**src/rtl/pipe_pkg.sv**
```systemverilog
// Shared types and helpers for the MEM/WB pipeline record buffer.
//   wb_rec_t   : write-back record at default widths
//   ptr_inc    : circular pointer increment with explicit wrap (any depth 1..16)
package pipe_pkg;

  localparam int unsigned DATA_W_DEF     = 32;
  localparam int unsigned REG_ADDR_W_DEF = 5;
  localparam int unsigned PTR_MAX_W      = 4;

  typedef struct packed {
    logic                      wb_en;
    logic                      mem_r_en;
    logic [DATA_W_DEF-1:0]     alu_result;
    logic [DATA_W_DEF-1:0]     mem_read_value;
    logic [REG_ADDR_W_DEF-1:0] dst;
  } wb_rec_t;

  // Wraps from depth-1 back to 0; depth need not be a power of two.
  function automatic logic [PTR_MAX_W-1:0] ptr_inc(input logic [PTR_MAX_W-1:0] ptr,
                                                   input int unsigned          depth);
    if (ptr >= PTR_MAX_W'(depth - 1)) begin
      ptr_inc = '0;
    end else begin
      ptr_inc = ptr + PTR_MAX_W'(1);
    end
  endfunction

endpackage

```
**src/rtl/pipe_ctrl.sv**
```systemverilog
// Occupancy/pointer control for the MEM/WB record buffer, payload independent.
// Ports:
//   clk, rst (sync, active-low), flush
//   in_valid, out_ready       : handshake inputs
//   in_ready, out_valid       : handshake outputs (in_ready combinational from out_ready)
//   push                      : record is written this cycle at wr_ptr
//   wr_ptr, rd_ptr, count     : buffer state
module pipe_ctrl
  import pipe_pkg::*;
#(
  parameter  int unsigned DEPTH = 2,
  localparam int unsigned CNT_W = $clog2(DEPTH + 1),
  localparam int unsigned PTR_W = (DEPTH > 1) ? $clog2(DEPTH) : 1
) (
  input  logic             clk,
  input  logic             rst,
  input  logic             flush,
  input  logic             in_valid,
  input  logic             out_ready,
  output logic             in_ready,
  output logic             out_valid,
  output logic             push,
  output logic [PTR_W-1:0] wr_ptr,
  output logic [PTR_W-1:0] rd_ptr,
  output logic [CNT_W-1:0] count
);

  logic [PTR_W-1:0] rd_ptr_q, rd_ptr_d;
  logic [PTR_W-1:0] wr_ptr_q, wr_ptr_d;
  logic [CNT_W-1:0] count_q, count_d;
  logic             rdy_q, rdy_d;
  logic             pop;

  // Handshake decode and next-state computation.
  always_comb begin
    // rdy_q holds in_ready low for the first cycle after reset release.
    in_ready  = rst & rdy_q & ~flush & ((count_q < CNT_W'(DEPTH)) | out_ready);
    out_valid = (count_q != '0);
    push      = in_valid & in_ready;
    pop       = out_valid & out_ready & ~flush;

    rd_ptr_d = rd_ptr_q;
    wr_ptr_d = wr_ptr_q;
    count_d  = count_q;
    rdy_d    = 1'b1;

    if (flush) begin
      rd_ptr_d = '0;
      wr_ptr_d = '0;
      count_d  = '0;
    end else begin
      if (push) wr_ptr_d = PTR_W'(ptr_inc(PTR_MAX_W'(wr_ptr_q), DEPTH));
      if (pop)  rd_ptr_d = PTR_W'(ptr_inc(PTR_MAX_W'(rd_ptr_q), DEPTH));
      if (push && !pop) begin
        count_d = count_q + CNT_W'(1);
      end else if (pop && !push) begin
        count_d = count_q - CNT_W'(1);
      end
    end
  end

  always_ff @(posedge clk) begin
    if (!rst) begin
      rd_ptr_q <= '0;
      wr_ptr_q <= '0;
      count_q  <= '0;
      rdy_q    <= 1'b0;
    end else begin
      rd_ptr_q <= rd_ptr_d;
      wr_ptr_q <= wr_ptr_d;
      count_q  <= count_d;
      rdy_q    <= rdy_d;
    end
  end

  assign wr_ptr = wr_ptr_q;
  assign rd_ptr = rd_ptr_q;
  assign count  = count_q;

endmodule

```
**src/rtl/mem_wb_pipe_fifo.sv**
```systemverilog
// MEM/WB pipeline stage buffer holding up to DEPTH write-back records with
// valid/ready handshakes on both sides and a synchronous flush.
// Ports:
//   clk, rst (sync, active-low), flush
//   in_valid/in_ready + *_in         : record from MEM
//   out_valid/out_ready + head fields: record to WB, zeroed when out_valid==0
//   count                            : occupancy 0..DEPTH
//   stall_cycles                     : only with MEM_WB_STALL_CNT_EN defined; saturating
//                                      count of stalled handshake sides
module mem_wb_pipe_fifo
  import pipe_pkg::*;
#(
  parameter  int unsigned DATA_W     = DATA_W_DEF,
  parameter  int unsigned REG_ADDR_W = REG_ADDR_W_DEF,
  parameter  int unsigned DEPTH      = 2,
  localparam int unsigned CNT_W      = $clog2(DEPTH + 1)
) (
  input  logic                  clk,
  input  logic                  rst,
  input  logic                  flush,
  input  logic                  in_valid,
  output logic                  in_ready,
  input  logic                  wb_en_in,
  input  logic                  mem_r_en_in,
  input  logic [DATA_W-1:0]     alu_result_in,
  input  logic [DATA_W-1:0]     mem_read_value_in,
  input  logic [REG_ADDR_W-1:0] dst_in,
  output logic                  out_valid,
  input  logic                  out_ready,
  output logic                  wb_en,
  output logic                  mem_r_en,
  output logic [DATA_W-1:0]     alu_result,
  output logic [DATA_W-1:0]     mem_read_value,
  output logic [REG_ADDR_W-1:0] dst,
  output logic [CNT_W-1:0]      count
`ifdef MEM_WB_STALL_CNT_EN
  ,
  output logic [31:0]           stall_cycles
`endif
);

  localparam int unsigned PTR_W = (DEPTH > 1) ? $clog2(DEPTH) : 1;

  typedef struct packed {
    logic                  wb_en;
    logic                  mem_r_en;
    logic [DATA_W-1:0]     alu_result;
    logic [DATA_W-1:0]     mem_read_value;
    logic [REG_ADDR_W-1:0] dst;
  } rec_t;

  logic             push;
  logic [PTR_W-1:0] wr_ptr;
  logic [PTR_W-1:0] rd_ptr;
  rec_t             in_rec;
  rec_t             head;
  rec_t             mem_q [DEPTH];
  rec_t             mem_d [DEPTH];

  pipe_ctrl #(.DEPTH(DEPTH)) u_ctrl (
    .clk       (clk),
    .rst       (rst),
    .flush     (flush),
    .in_valid  (in_valid),
    .out_ready (out_ready),
    .in_ready  (in_ready),
    .out_valid (out_valid),
    .push      (push),
    .wr_ptr    (wr_ptr),
    .rd_ptr    (rd_ptr),
    .count     (count)
  );

  // Storage write port.
  always_comb begin
    in_rec.wb_en          = wb_en_in;
    in_rec.mem_r_en       = mem_r_en_in;
    in_rec.alu_result     = alu_result_in;
    in_rec.mem_read_value = mem_read_value_in;
    in_rec.dst            = dst_in;
    mem_d = mem_q;
    if (push) mem_d[wr_ptr] = in_rec;
  end

  always_ff @(posedge clk) begin
    if (!rst) begin
      mem_q <= '{default: '0};
    end else begin
      mem_q <= mem_d;
    end
  end

  // Head record, gated so an empty buffer can never cause a register-file write.
  always_comb begin
    head           = mem_q[rd_ptr];
    wb_en          = out_valid & head.wb_en;
    mem_r_en       = out_valid & head.mem_r_en;
    alu_result     = out_valid ? head.alu_result     : '0;
    mem_read_value = out_valid ? head.mem_read_value : '0;
    dst            = out_valid ? head.dst            : '0;
  end

`ifdef MEM_WB_STALL_CNT_EN
  logic [31:0] stall_q, stall_d;
  logic [1:0]  stall_inc;

  // Each stalled side contributes one per cycle; saturates at all-ones.
  always_comb begin
    stall_inc = 2'(out_valid & ~out_ready) + 2'(in_valid & ~in_ready);
    if (stall_q > (32'hFFFF_FFFF - 32'(stall_inc))) begin
      stall_d = 32'hFFFF_FFFF;
    end else begin
      stall_d = stall_q + 32'(stall_inc);
    end
  end

  always_ff @(posedge clk) begin
    if (!rst) begin
      stall_q <= '0;
    end else begin
      stall_q <= stall_d;
    end
  end

  assign stall_cycles = stall_q;
`endif

endmodule

```
**config.mk**
```make
export PLATFORM = asap7
export DESIGN_NAME = mem_wb_pipe_fifo
export DESIGN_NICKNAME = d
export VERILOG_FILES = /design/src/rtl/pipe_pkg.sv /design/src/rtl/pipe_ctrl.sv /design/src/rtl/mem_wb_pipe_fifo.sv
export SDC_FILE = /design/constraint.sdc
export NUM_CORES = 1
export LEC_CHECK = 0
export BUFFER_PORTS_ARGS = -buffer_cell BUFx4_ASAP7_75t_R
export CORE_AREA = 2 2 15.5 15.7
export CORNER = BC
export CTS_CLUSTER_DIAMETER = 5
export DETAILED_ROUTE_END_ITERATION = 6
export DIE_AREA = 0 0 17.5 17.7
export GPL_ROUTABILITY_DRIVEN = 0
export PLACE_DENSITY = 0.79
export SLEW_MARGIN = 40
export SYNTH_ARGS = -nofsm -noshare
export SYNTH_HDL_FRONTEND = slang
export SYNTH_SLANG_ARGS = --single-unit
```
**constraint.sdc**
```tcl
# times in ps, capacitances in fF
create_clock -name clk -period 430 [get_ports clk]
set_clock_uncertainty 15 [all_clocks]
set_input_delay 64.5 -clock clk [delete_from_list [all_inputs] [get_ports clk]]
set_output_delay 64.5 -clock clk [all_outputs]
set_load 2 [all_outputs]
```
==> flow_summary_export.csv, run 1 <==
group,metric,value,unit
critical_path,path_delay_family,"simple AND/OR/NAND/NOR gates",
power_and_ir_drop,p_leak,84.6,nW
clock_network,tritoncts,"built",
sta,setup_tns,0,ps
routing,drt_iter0_drc,220,
sta,worst_pin_slew,227,ps
routing,wl_m2,735,um
yosys,ys_ff_latch,147,
final_layout,syn_to_final_growth,22.2,%
sta,finalCritPeriodShare,0.852,
routing,routed-via-count,6959,
yosys,seq_area_frac_synth,0.437,
run,max_cap_violations,0,
worst_hold_path,hp-class,"in2reg",
clock_network,numClockSinks,147,
die,start_util,0.540,
worst_hold_path,min-delay-start,"mem_read_value_in[20]",
power_and_ir_drop,swShare,0.194,
power_and_ir_drop,powerDensity,10900,mW/mm2
yosys,syn-num-nets,820,
final_layout,drive_above_1_share,0.481,
die,io_pins,151,
die,num_rows,50,
final_layout,fin_nets,926,
clock_network,cts_resized,0,
sta,finalHoldViolCount,0,
critical_path,worstPathMaxFanout,46,
grt,grt_pass1_vias,6521,
critical_path,crit_path_max_incr_delay,67,ps
run_status,outcome,"finished, final reports clean",
routing,ant_nets,0,
die,die_h,17.7,um
clock_network,clkTransAtPathRegs,14,ps
critical_path,startpoint,"u_ctrl.count[1]",
grt,grt_pass1_wl,3.26,mm
critical_path,critPathLaunchType,"flip-flop",
power_and_ir_drop,power.internal,1.06,mW
clock_network,clk_path_buf_depth,2,
routing,drtPass1Iterations,4,
critical_path,cp-end-kind,"output port",
clock_network,clk_latency,62,ps
die,dieArea,310,um2
die,core,182,um2
grt,overflow,0,
routing,drc,0,
clock_network,cts_hold_buffers,0,
place,portBuffers,150,
critical_path,cp.buffers_inverters,2,
yosys,syn_avg_cell_area,0.132,um2
place,place_inst,930,
sta,rsz0062_at_grt,"no",
clock_network,root_buffer,"BUFx4",
die,die_w,17.5,um
yosys,synth_area,98.0,um2
critical_path,crit_required,351,ps
sta,final_max_slew_viol_count,0,
final_layout,num_antenna_cells,0,
power_and_ir_drop,seqPwrFrac,0.411,
grt,grt_max_degree,78,
routing,wl_per_cell,2.14,um
power_and_ir_drop,p_comb_frac,0.056,
critical_path,worstPathCellList,"NAND2x1, BUFx6f, OA211x2, BUFx4",
sta,fmax,2.73,GHz
final_layout,instances_no_fill,963,
sta,layout_min_cycle_time,366,ps
power_and_ir_drop,p_clk_frac,0.532,
yosys,synth_warnings,1,
critical_path,arrival,287,ps
clock_network,cts_buffers,17,
routing,wl_m3,971,um
place,dpl.hpwl,1.41,mm
yosys,syn_inst,744,
routing,wl_m4,248,um
clock_network,cts_setup_buffers,0,
sta,final-setup-viol-count,0,
final_layout,nFillCells,901,
final_layout,multi_input_area,45.7,um2
sta,slew_headroom,0.291,
routing,vias_per_cell,7.23,
critical_path,cpMaxStageDelayCell,"NAND2x1",
critical_path,critical_path_class,"reg2out",
power_and_ir_drop,switching_power,0.254,mW
clock_network,h-tree-depth,4,
yosys,ys_types,21,
routing,wirelength,2.07,mm
final_layout,seqCellArea,42.9,um2
grt,track_usage,0.0797,
critical_path,timing.rr.start,"u_ctrl.count[1]",
power_and_ir_drop,vdd_drop_max,4.15,mV
[power groups by stage]
stage / Combinational, mW / Sequential (mW) / Clock (mW)
3_3_place_gp: 0.0707 / 0.554 / 0
4_1_cts: 0.0722 / 0.539 / 0.700
2_1_floorplan: 0.0431 / 0.554 / 0
5_1_grt: 0.0768 / 0.539 / 0.715
3_5_place_dp: 0.0718 / 0.555 / 0
6_report: 0.0739 / 0.539 / 0.697
[stage by stage]
| step | worst slack (ps) | total power [mW] | area (um2) | util | hold WS, ps |
|---|---|---|---|---|---|
| after floorplan | 205 | 0.597 | 98.0 | - | 31.2 |
| after global placement | 105 | 0.625 | 112 | 0.616 | 32.3 |
| after detailed placement | 101 | 0.626 | 112 | 0.616 | 32.8 |
| after CTS | 72.9 | 1.31 | 119 | 0.658 | 11.6 |
| after global routing | 51.8 | 1.33 | 120 | 0.660 | 9.96 |
| final | 63.6 | 1.31 | 120 | 0.660 | 12.3 |
[sequential cells by signal, summed over array words and instances, names as in the netlist]
| signal | count |
|---|---|
| u_ctrl.wr_ptr | 1 |
| u_ctrl.count | 2 |
| mem_q | 142 |
| u_ctrl.rdy_q | 1 |
| u_ctrl.rd_ptr | 1 |
[cell type report]
cell class,instances,share of cell area
repair buffers,160,0.145
clock inverters,2,0.00353
well taps,100,0.0243
multi-input cells,448,0.381
inverters,76,0.0277
clock buffers,30,0.0600
flip-flops and latches,147,0.358
[metal layers]
layer  up-vias  GRT usage  part of all wire
M3         447      0.152              0.47
M7           -          0                 0
M2        3665      0.169              0.36
M6           0          0                 0
M5           0     0.0329             0.053
M4          99     0.0371              0.12
M1        2748          -                 -
[cells in the final DEF (no fill, tap or decap)]
cell type     instances
NAND2x1             217
OA211x2             213
BUFx4               151
DFFHQNx1            146
INVx1                76
BUFx10               16
BUFx24                7
BUFx12                6
BUFx6f                5
OR2x2                 2
NOR2x1                2
OR4x2                 2
AND2x2                2
OA21x2                2
AND3x1                2
BUFx4f                2
BUFx3                 2
OAI21x1               1
OR3x1                 1
XOR2x2                1
AO32x1                1
AND4x1                1
AOI21x1               1
CKINVDCx5p33          1
INVx5                 1
DFFHQNx3              1
BUFx16f               1
[path summary, 6_finish.rpt]
kind,slack (ps),end,cells after the start
min,12,mem_q[25],2
max,64,mem_read_value[9],4
max reg2reg,93,mem_q[84],6
min reg2reg,34,u_ctrl.wr_ptr,2
[worst register-to-register path: stages (launching register included)]
cell and delay (ps):
DFFHQNx1 53, OAI21x1 18, OR4x2 63, BUFx24 38
BUFx16f 16, NAND2x1 100, OA211x2 24
[synth_stat cells]
| master | n | area share |
|---|---|---|
| AND2x2 | 2 | 0.0018 |
| AND3x1 | 2 | 0.0018 |
| AND4x1 | 1 | 0.0010 |
| AO32x1 | 1 | 0.0012 |
| AOI21x1 | 1 | 0.0012 |
| BUFx12f | 1 | 0.0027 |
| BUFx2 | 39 | 0.029 |
| BUFx3 | 29 | 0.026 |
| BUFx4f | 1 | 0.0012 |
| BUFx6f | 3 | 0.0045 |
| DFFHQNx1 | 147 | 0.44 |
| INVx1 | 76 | 0.034 |
| NAND2x1 | 217 | 0.19 |
| NOR2x1 | 2 | 0.0018 |
| OA211x2 | 213 | 0.25 |
| OA21x2 | 2 | 0.0021 |
| OAI21x1 | 1 | 0.0012 |
| OR2x2 | 2 | 0.0018 |
| OR3x1 | 1 | 0.00089 |
| OR4x1 | 2 | 0.0021 |
| XOR2x2 | 1 | 0.0016 |
[logic make-up after synthesis]
group | Yosys count | share of synthesized area
AOI/OAI and AO/OA | 218 | 0.259
xor gates and xnor gates | 1 | 0.00164
buffers and inverters | 149 | 0.0971
DFF | 147 | 0.437
and+or+nand+nor | 229 | 0.205
No activity file was read; power rests on OpenSTA's default activity.
==> run 2: changes to the inputs <==
--- a/config.mk
+++ b/config.mk
@@ -6,11 +6,11 @@
 export NUM_CORES = 1
 export LEC_CHECK = 0
 export BUFFER_PORTS_ARGS = -buffer_cell BUFx4_ASAP7_75t_R
-export CORE_AREA = 2 2 15.5 15.7
+export CORE_AREA = 1 1 14.5 14.7
 export CORNER = BC
 export CTS_CLUSTER_DIAMETER = 5
 export DETAILED_ROUTE_END_ITERATION = 6
-export DIE_AREA = 0 0 17.5 17.7
+export DIE_AREA = 0 0 15.5 15.7
 export GPL_ROUTABILITY_DRIVEN = 0
 export PLACE_DENSITY = 0.79
 export SLEW_MARGIN = 40
==> run 2 against run 1 <==
Against the previous run:
- critical path depth stayed put
- global-route usage grew 1.8 points
- combinational power shrank 2%
- worst hold slack improved by 1.3 ps
- first-iteration DRC count decreased by 2.7%
- sequential cell count unchanged
==> flow_summary_export.csv, run 2 (synthesis gave the netlist of run 1 again) <==
group,metric,value,unit
die,dieArea,243,um2
clock_network,cts_setup_buffers,0,
final_layout,fin_nets,929,
die,io_pins,151,
worst_hold_path,hold_depth,2,
final_layout,final_cell_mix,"NAND2x1 (217), OA211x2 (213), BUFx4 (151)",
final_layout,largest-register,"mem_q",
final_layout,instances_no_fill,966,
clock_network,cts_buffers,17,
critical_path,worstPathCellList,"NAND2x1, BUFx6f, OA211x2, BUFx4",
grt,grt_max_degree,89,
worst_hold_path,min-delay-start,"dst_in[0]",
clock_network,numClockSinks,147,
clock_network,clkTransAtPathRegs,12,ps
routing,wl_m2,727,um
routing,ant_nets,0,
sta,layout_min_cycle_time,356,ps
critical_path,startpoint,"u_ctrl.count[1]",
final_layout,fin_util,0.646,
routing,wirelength,1.95,mm
grt,global_route.usage.m2,0.214,
grt,grt_pass1_wl,3.14,mm
clock_network,clk_path_buf_depth,2,
critical_path,r2r-end,"mem_q[75]",
clock_network,cts_resized,0,
critical_path,path_depth,4,
die,die_h,15.7,um
critical_path,regToRegSetupSlack,155,ps
grt,overflow,0,
final_layout,num_antenna_cells,0,
power_and_ir_drop,vdd_drop_max,3.45,mV
critical_path,cpMaxStageDelayCell,"NAND2x1",
power_and_ir_drop,powerDensity,9820,mW/mm2
routing,routed-via-count,7050,
grt,use_m3,0.196,
die,core,182,um2
critical_path,crit_required,351,ps
run_status,outcome,"finished, final reports clean",
die,start_util,0.540,
sta,final_max_slew_viol_count,0,
routing,drt_iter0_drc,214,
worst_hold_path,hp-class,"in2reg",
sta,fmax,2.81,GHz
final_layout,drive_above_1_share,0.483,
routing,vias_per_cell,7.30,
clock_network,cts_hold_buffers,0,
sta,slew_headroom,0.411,
grt,track_usage,0.0975,
run,max_cap_violations,0,
critical_path,critPathLaunchType,"flip-flop",
sta,final-setup-viol-count,0,
place,portBuffers,150,
critical_path,crit_end,"alu_result[21]",
routing,wl_per_cell,2.01,um
place,dpl.hpwl,1.31,mm
grt,grt.busiest_layer,"M2",
final_layout,layout_commonest_cell,"NAND2x1",
critical_path,timing.rr.start,"u_ctrl.count[1]",
power_and_ir_drop,p_leak,80.9,nW
critical_path,arrival,277,ps
critical_path,rr_worst_depth,5,
clock_network,clk_latency,60,ps
sta,setup_tns,0,ps
critical_path,critical_path_class,"reg2out",
sta,rsz0062_at_grt,"no",
critical_path,crit_path_max_incr_delay,70,ps
die,die_w,15.5,um
critical_path,worstPathMaxFanout,45,
routing,drc,0,
clock_network,root_buffer,"BUFx4",
place,place_inst,934,
clock_network,h-tree-depth,4,
routing,wl_m4,174,um
grt,grt_use_m4,0.0316,
grt,grt_pass1_vias,6700,
sta,worst_pin_slew,189,ps
routing,wl_m3,964,um
sta,finalHoldViolCount,0,
critical_path,cp.buffers_inverters,2,
sta,finalCritPeriodShare,0.829,
final_layout,largest_register_ffs,142,
final_layout,syn_to_final_growth,19.6,%
critical_path,cp-end-kind,"output port",
routing,drtPass1Iterations,3,
die,num_rows,50,
clock_network,tritoncts,"built",
critical_path,path_delay_family,"simple AND/OR/NAND/NOR gates",
[run 2: worst min-delay path by stage]
stage	end
floorplan	u_ctrl.wr_ptr
global placement	u_ctrl.wr_ptr
detailed placement	u_ctrl.wr_ptr
CTS	mem_q[72]
global route	mem_q[105]
finish	mem_q[71]
[run 2: where the power goes]
part | switching, mW | total, mW | internal (mW)
clock network | 0.205 | 0.540 | 0.336
registers | 0.00847 | 0.539 | 0.530
logic | 0.0306 | 0.0722 | 0.0416
[run 2: cell type report]
class                      count  area, um2
inverter                      76       3.32
sequential                   147       42.9
tap                          100       2.92
timing repair buffer         163       16.9
clock inverter                 4      0.335
fill                         921       64.2
multi-input combinational    448       45.7
clock buffer                  28       5.23
[run 2: metrics by stage]
step / total power, mW / setup slack [ps] / hold WS (ps) / cell area [um2]
after floorplan: 0.597 / 205 / 31.2 / 98.0
after global placement: 0.625 / 107 / 32.9 / 112
after detailed placement: 0.626 / 106 / 32.4 / 112
after CTS: 1.16 / 73.3 / 12.0 / 117
after global routing: 1.18 / 61.3 / 9.86 / 117
final: 1.15 / 73.6 / 13.6 / 117
[run 2: layer usage]
layer  vias up  share of wire
M4          95          0.089
M1        2754              -
M6           0              0
M2        3777           0.37
M5           0          0.041
M3         424           0.50
M7           -              0
==> run 3: changes to the inputs <==
--- a/config.mk
+++ b/config.mk
@@ -5,6 +5,7 @@
 export SDC_FILE = /design/constraint.sdc
 export NUM_CORES = 1
 export LEC_CHECK = 0
+export ABC_AREA = 1
 export BUFFER_PORTS_ARGS = -buffer_cell BUFx4_ASAP7_75t_R
 export CORE_AREA = 1 1 14.5 14.7
 export CORNER = BC
==> constraint.sdc (replaced) <==
# times in ps, capacitances in fF
create_clock -name clk -period 340 [get_ports clk]
set_clock_uncertainty 15 [all_clocks]
set_input_delay 51 -clock clk [delete_from_list [all_inputs] [get_ports clk]]
set_output_delay 51 -clock clk [all_outputs]
set_load 2 [all_outputs]
==> run 3 against run 2 <==
Against the previous run:
- synthesized cell count is 8.2% lower
- setup slack worse by 65 ps
- worst hold slack worse by 7.8 ps
- largest power group unchanged
- final cell count is 2.0% higher
- register-to-register slack worse by 48 ps
- clock power is 38% higher
- power is 35% higher
- via count is 0.78% higher
- critical path depth is 2 higher
==> flow_summary_export.csv, run 3 <==
group,metric,value,unit
run_status,outcome,"finished, final reports clean",
yosys,seq_area_frac_synth,0.438,
grt,grt_pass1_vias,7144,
yosys,syn_avg_cell_area,0.143,um2
die,die_h,15.7,um
sta,final_max_slew_viol_count,0,
routing,drc,0,
clock_network,cts_setup_buffers,0,
sta,fmax,3.02,GHz
final_layout,fin_nets,948,
critical_path,worstPathMaxFanout,31,
sta,slew_headroom,0.230,
clock_network,clk_path_buf_depth,2,
place,portBuffers,150,
yosys,synth_area,97.9,um2
critical_path,crit_required,274,ps
yosys,synth_warnings,1,
die,core,182,um2
clock_network,root_buffer,"BUFx4",
sta,finalHoldViolCount,0,
power_and_ir_drop,swShare,0.219,
place,dpl.hpwl,1.35,mm
clock_network,clk_latency,61,ps
routing,drt_iter0_drc,133,
grt,grt_pass1_wl,3.28,mm
final_layout,drive_above_1_share,0.478,
sta,whs,5.76,ps
die,die_w,15.5,um
die,io_pins,151,
final_layout,instances_no_fill,985,
die,start_util,0.539,
run,max_cap_violations,0,
yosys,synth_area_leader_cell,"DFFHQNx1",
power_and_ir_drop,p_comb_frac,0.082,
critical_path,regToRegSetupSlack,107,ps
sta,setup_tns,0,ps
yosys,synth_flop_cell,"DFFHQNx1",
critical_path,cp-end-kind,"output port",
clock_network,clkTransAtPathRegs,12,ps
clock_network,h-tree-depth,4,
worst_hold_path,hp-class,"in2reg",
final_layout,final_cell_mix,"AOI21x1 (216), BUFx4 (151), DFFHQNx1 (146)",
routing,routed-via-count,7105,
final_layout,syn_to_final_growth,26.9,%
final_layout,layout_commonest_cell,"AOI21x1",
routing,drtPass1Iterations,3,
yosys,syn_inst,683,
place,place_inst,880,
yosys,synth_area_leaders,"DFFHQNx1 (44%), AOI21x1 (26%), OA21x2 (15%)",
place,post-place-ws,59.9,ps
clock_network,tritoncts,"built",
final_layout,largest_register_ffs,142,
sta,rsz0062_at_grt,"no",
sta,final-setup-viol-count,0,
die,num_rows,50,
power_and_ir_drop,power.internal,1.21,mW
sta,layout_min_cycle_time,331,ps
yosys,ys_ff_latch,147,
yosys,ys_top_cells_by_count,"AOI21x1 (216), DFFHQNx1 (147), OA21x2 (144)",
power_and_ir_drop,powerDensity,12500,mW/mm2
power_and_ir_drop,vdd_drop_max,4.94,mV
final_layout,largest-register,"mem_q",
routing,wirelength,1.98,mm
yosys,async_reset_ff_frac,0,
power_and_ir_drop,p_leak,80.0,nW
sta,timing.final.ws_setup,8.51,ps
die,dieArea,243,um2
final_layout,num_antenna_cells,0,
power_and_ir_drop,p_clk_frac,0.479,
critical_path,critPathLaunchType,"flip-flop",
power_and_ir_drop,seqPwrFrac,0.439,
grt,overflow,0,
clock_network,cts_buffers,17,
grt,grt_max_degree,77,
clock_network,numClockSinks,147,
power_and_ir_drop,switching_power,0.341,mW
routing,wl_per_cell,2.01,um
sta,finalCritPeriodShare,0.975,
grt,track_usage,0.101,
yosys,synth_top_area_frac,0.438,
critical_path,critical_path_class,"reg2out",
yosys,syn-num-nets,759,
yosys,ys_types,20,
critical_path,arrival,265,ps
routing,vias_per_cell,7.21,
yosys,synth_most_common_cell,"AOI21x1",
sta,worst_pin_slew,246,ps
place,placed_area,113,um2
final_layout,fin_area,124,um2
routing,ant_nets,0,
run 3: cell types whose count changed in the layout (fill, tap and decap cells not counted), moves of 5 or more:
cell | previous run | this run
AO21x1 | 0 | 71
INVx1 | 76 | 9
OA21x2 | 2 | 144
AOI21x1 | 1 | 216
BUFx2 | 2 | 75
OA211x2 | 213 | 0
BUFx4f | 5 | 0
NAND2x1 | 217 | 6
run 3: path summary, 6_finish.rpt:
path,cells after the start,end,from
worst max-delay path,6,alu_result[4],u_ctrl.count[1]
worst min-delay path,4,u_ctrl.count[0],flush
worst max register to register,5,mem_q[97],u_ctrl.count[1]
worst min register to register,2,mem_q[26],mem_q[26]
run 3: critical path: stages (launching register included):
cell and delay [ps]:
DFFHQNx1 48, NAND2x1 24, INVx2 28, BUFx6f 27, AO21x1 26, AOI21x1 9, BUFx4 22
run 3: layer usage:
metal / track usage / vias to the layer above / routed length [um] / part of all wire
M3: 0.216 / 341 / 1030 / 0.52
M6: 0 / 0 / 0 / 0
M2: 0.212 / 3868 / 717 / 0.36
M5: 0.0333 / 0 / 86 / 0.043
M1: - / 2798 / - / -
M7: 0 / - / 0 / 0
M4: 0.0305 / 98 / 145 / 0.073
run 3: kinds of logic (layout without fill, tap and decap cells):
kind of cell,Yosys count,after routing,share of synthesized area
buffers and inverters,80,282,0.0597
and+or+nand+nor,21,21,0.0264
xor gates and xnor gates,1,1,0.00164
AOI/OAI and AO/OA,434,434,0.474
DFF,147,147,0.438
run 3: cell type report:
| class | instances | area (um2) |
|---|---|---|
| Multi-Input combinational cell | 456 | 49.2 |
| Fill cell | 830 | 57.3 |
| Clock inverter | 7 | 0.612 |
| Sequential cell | 147 | 42.9 |
| Timing Repair Buffer | 237 | 22.5 |
| Tap cell | 100 | 2.92 |
| Clock buffer | 25 | 5.53 |
| Inverter | 13 | 0.642 |
run 3: power by group through the flow:
stage / clock, mW / sequential [mW] / combinational (mW)
after floorplan: 0 / 0.702 / 0.0667
after global placement: 0 / 0.702 / 0.107
after detailed placement: 0 / 0.703 / 0.108
after CTS: 0.749 / 0.683 / 0.127
after global routing: 0.769 / 0.683 / 0.133
final: 0.744 / 0.682 / 0.128
run 3: stage by stage:
stage               total power, mW   util
floorplan                     0.768      -
global placement              0.809  0.621
detailed placement            0.811  0.621
CTS                            1.56  0.685
global route                   1.58  0.685
finish                         1.55  0.685
run 3: repair_timing:
| item | 4_1_cts | 5_1_grt |
|---|---|---|
| hold buffers | 73 | 0 |
| endpoints found under the hold margin | 143 | 0 |
| gates resized for setup | 1 | 0 |
| endpoints found under the setup margin | 25 | 0 |
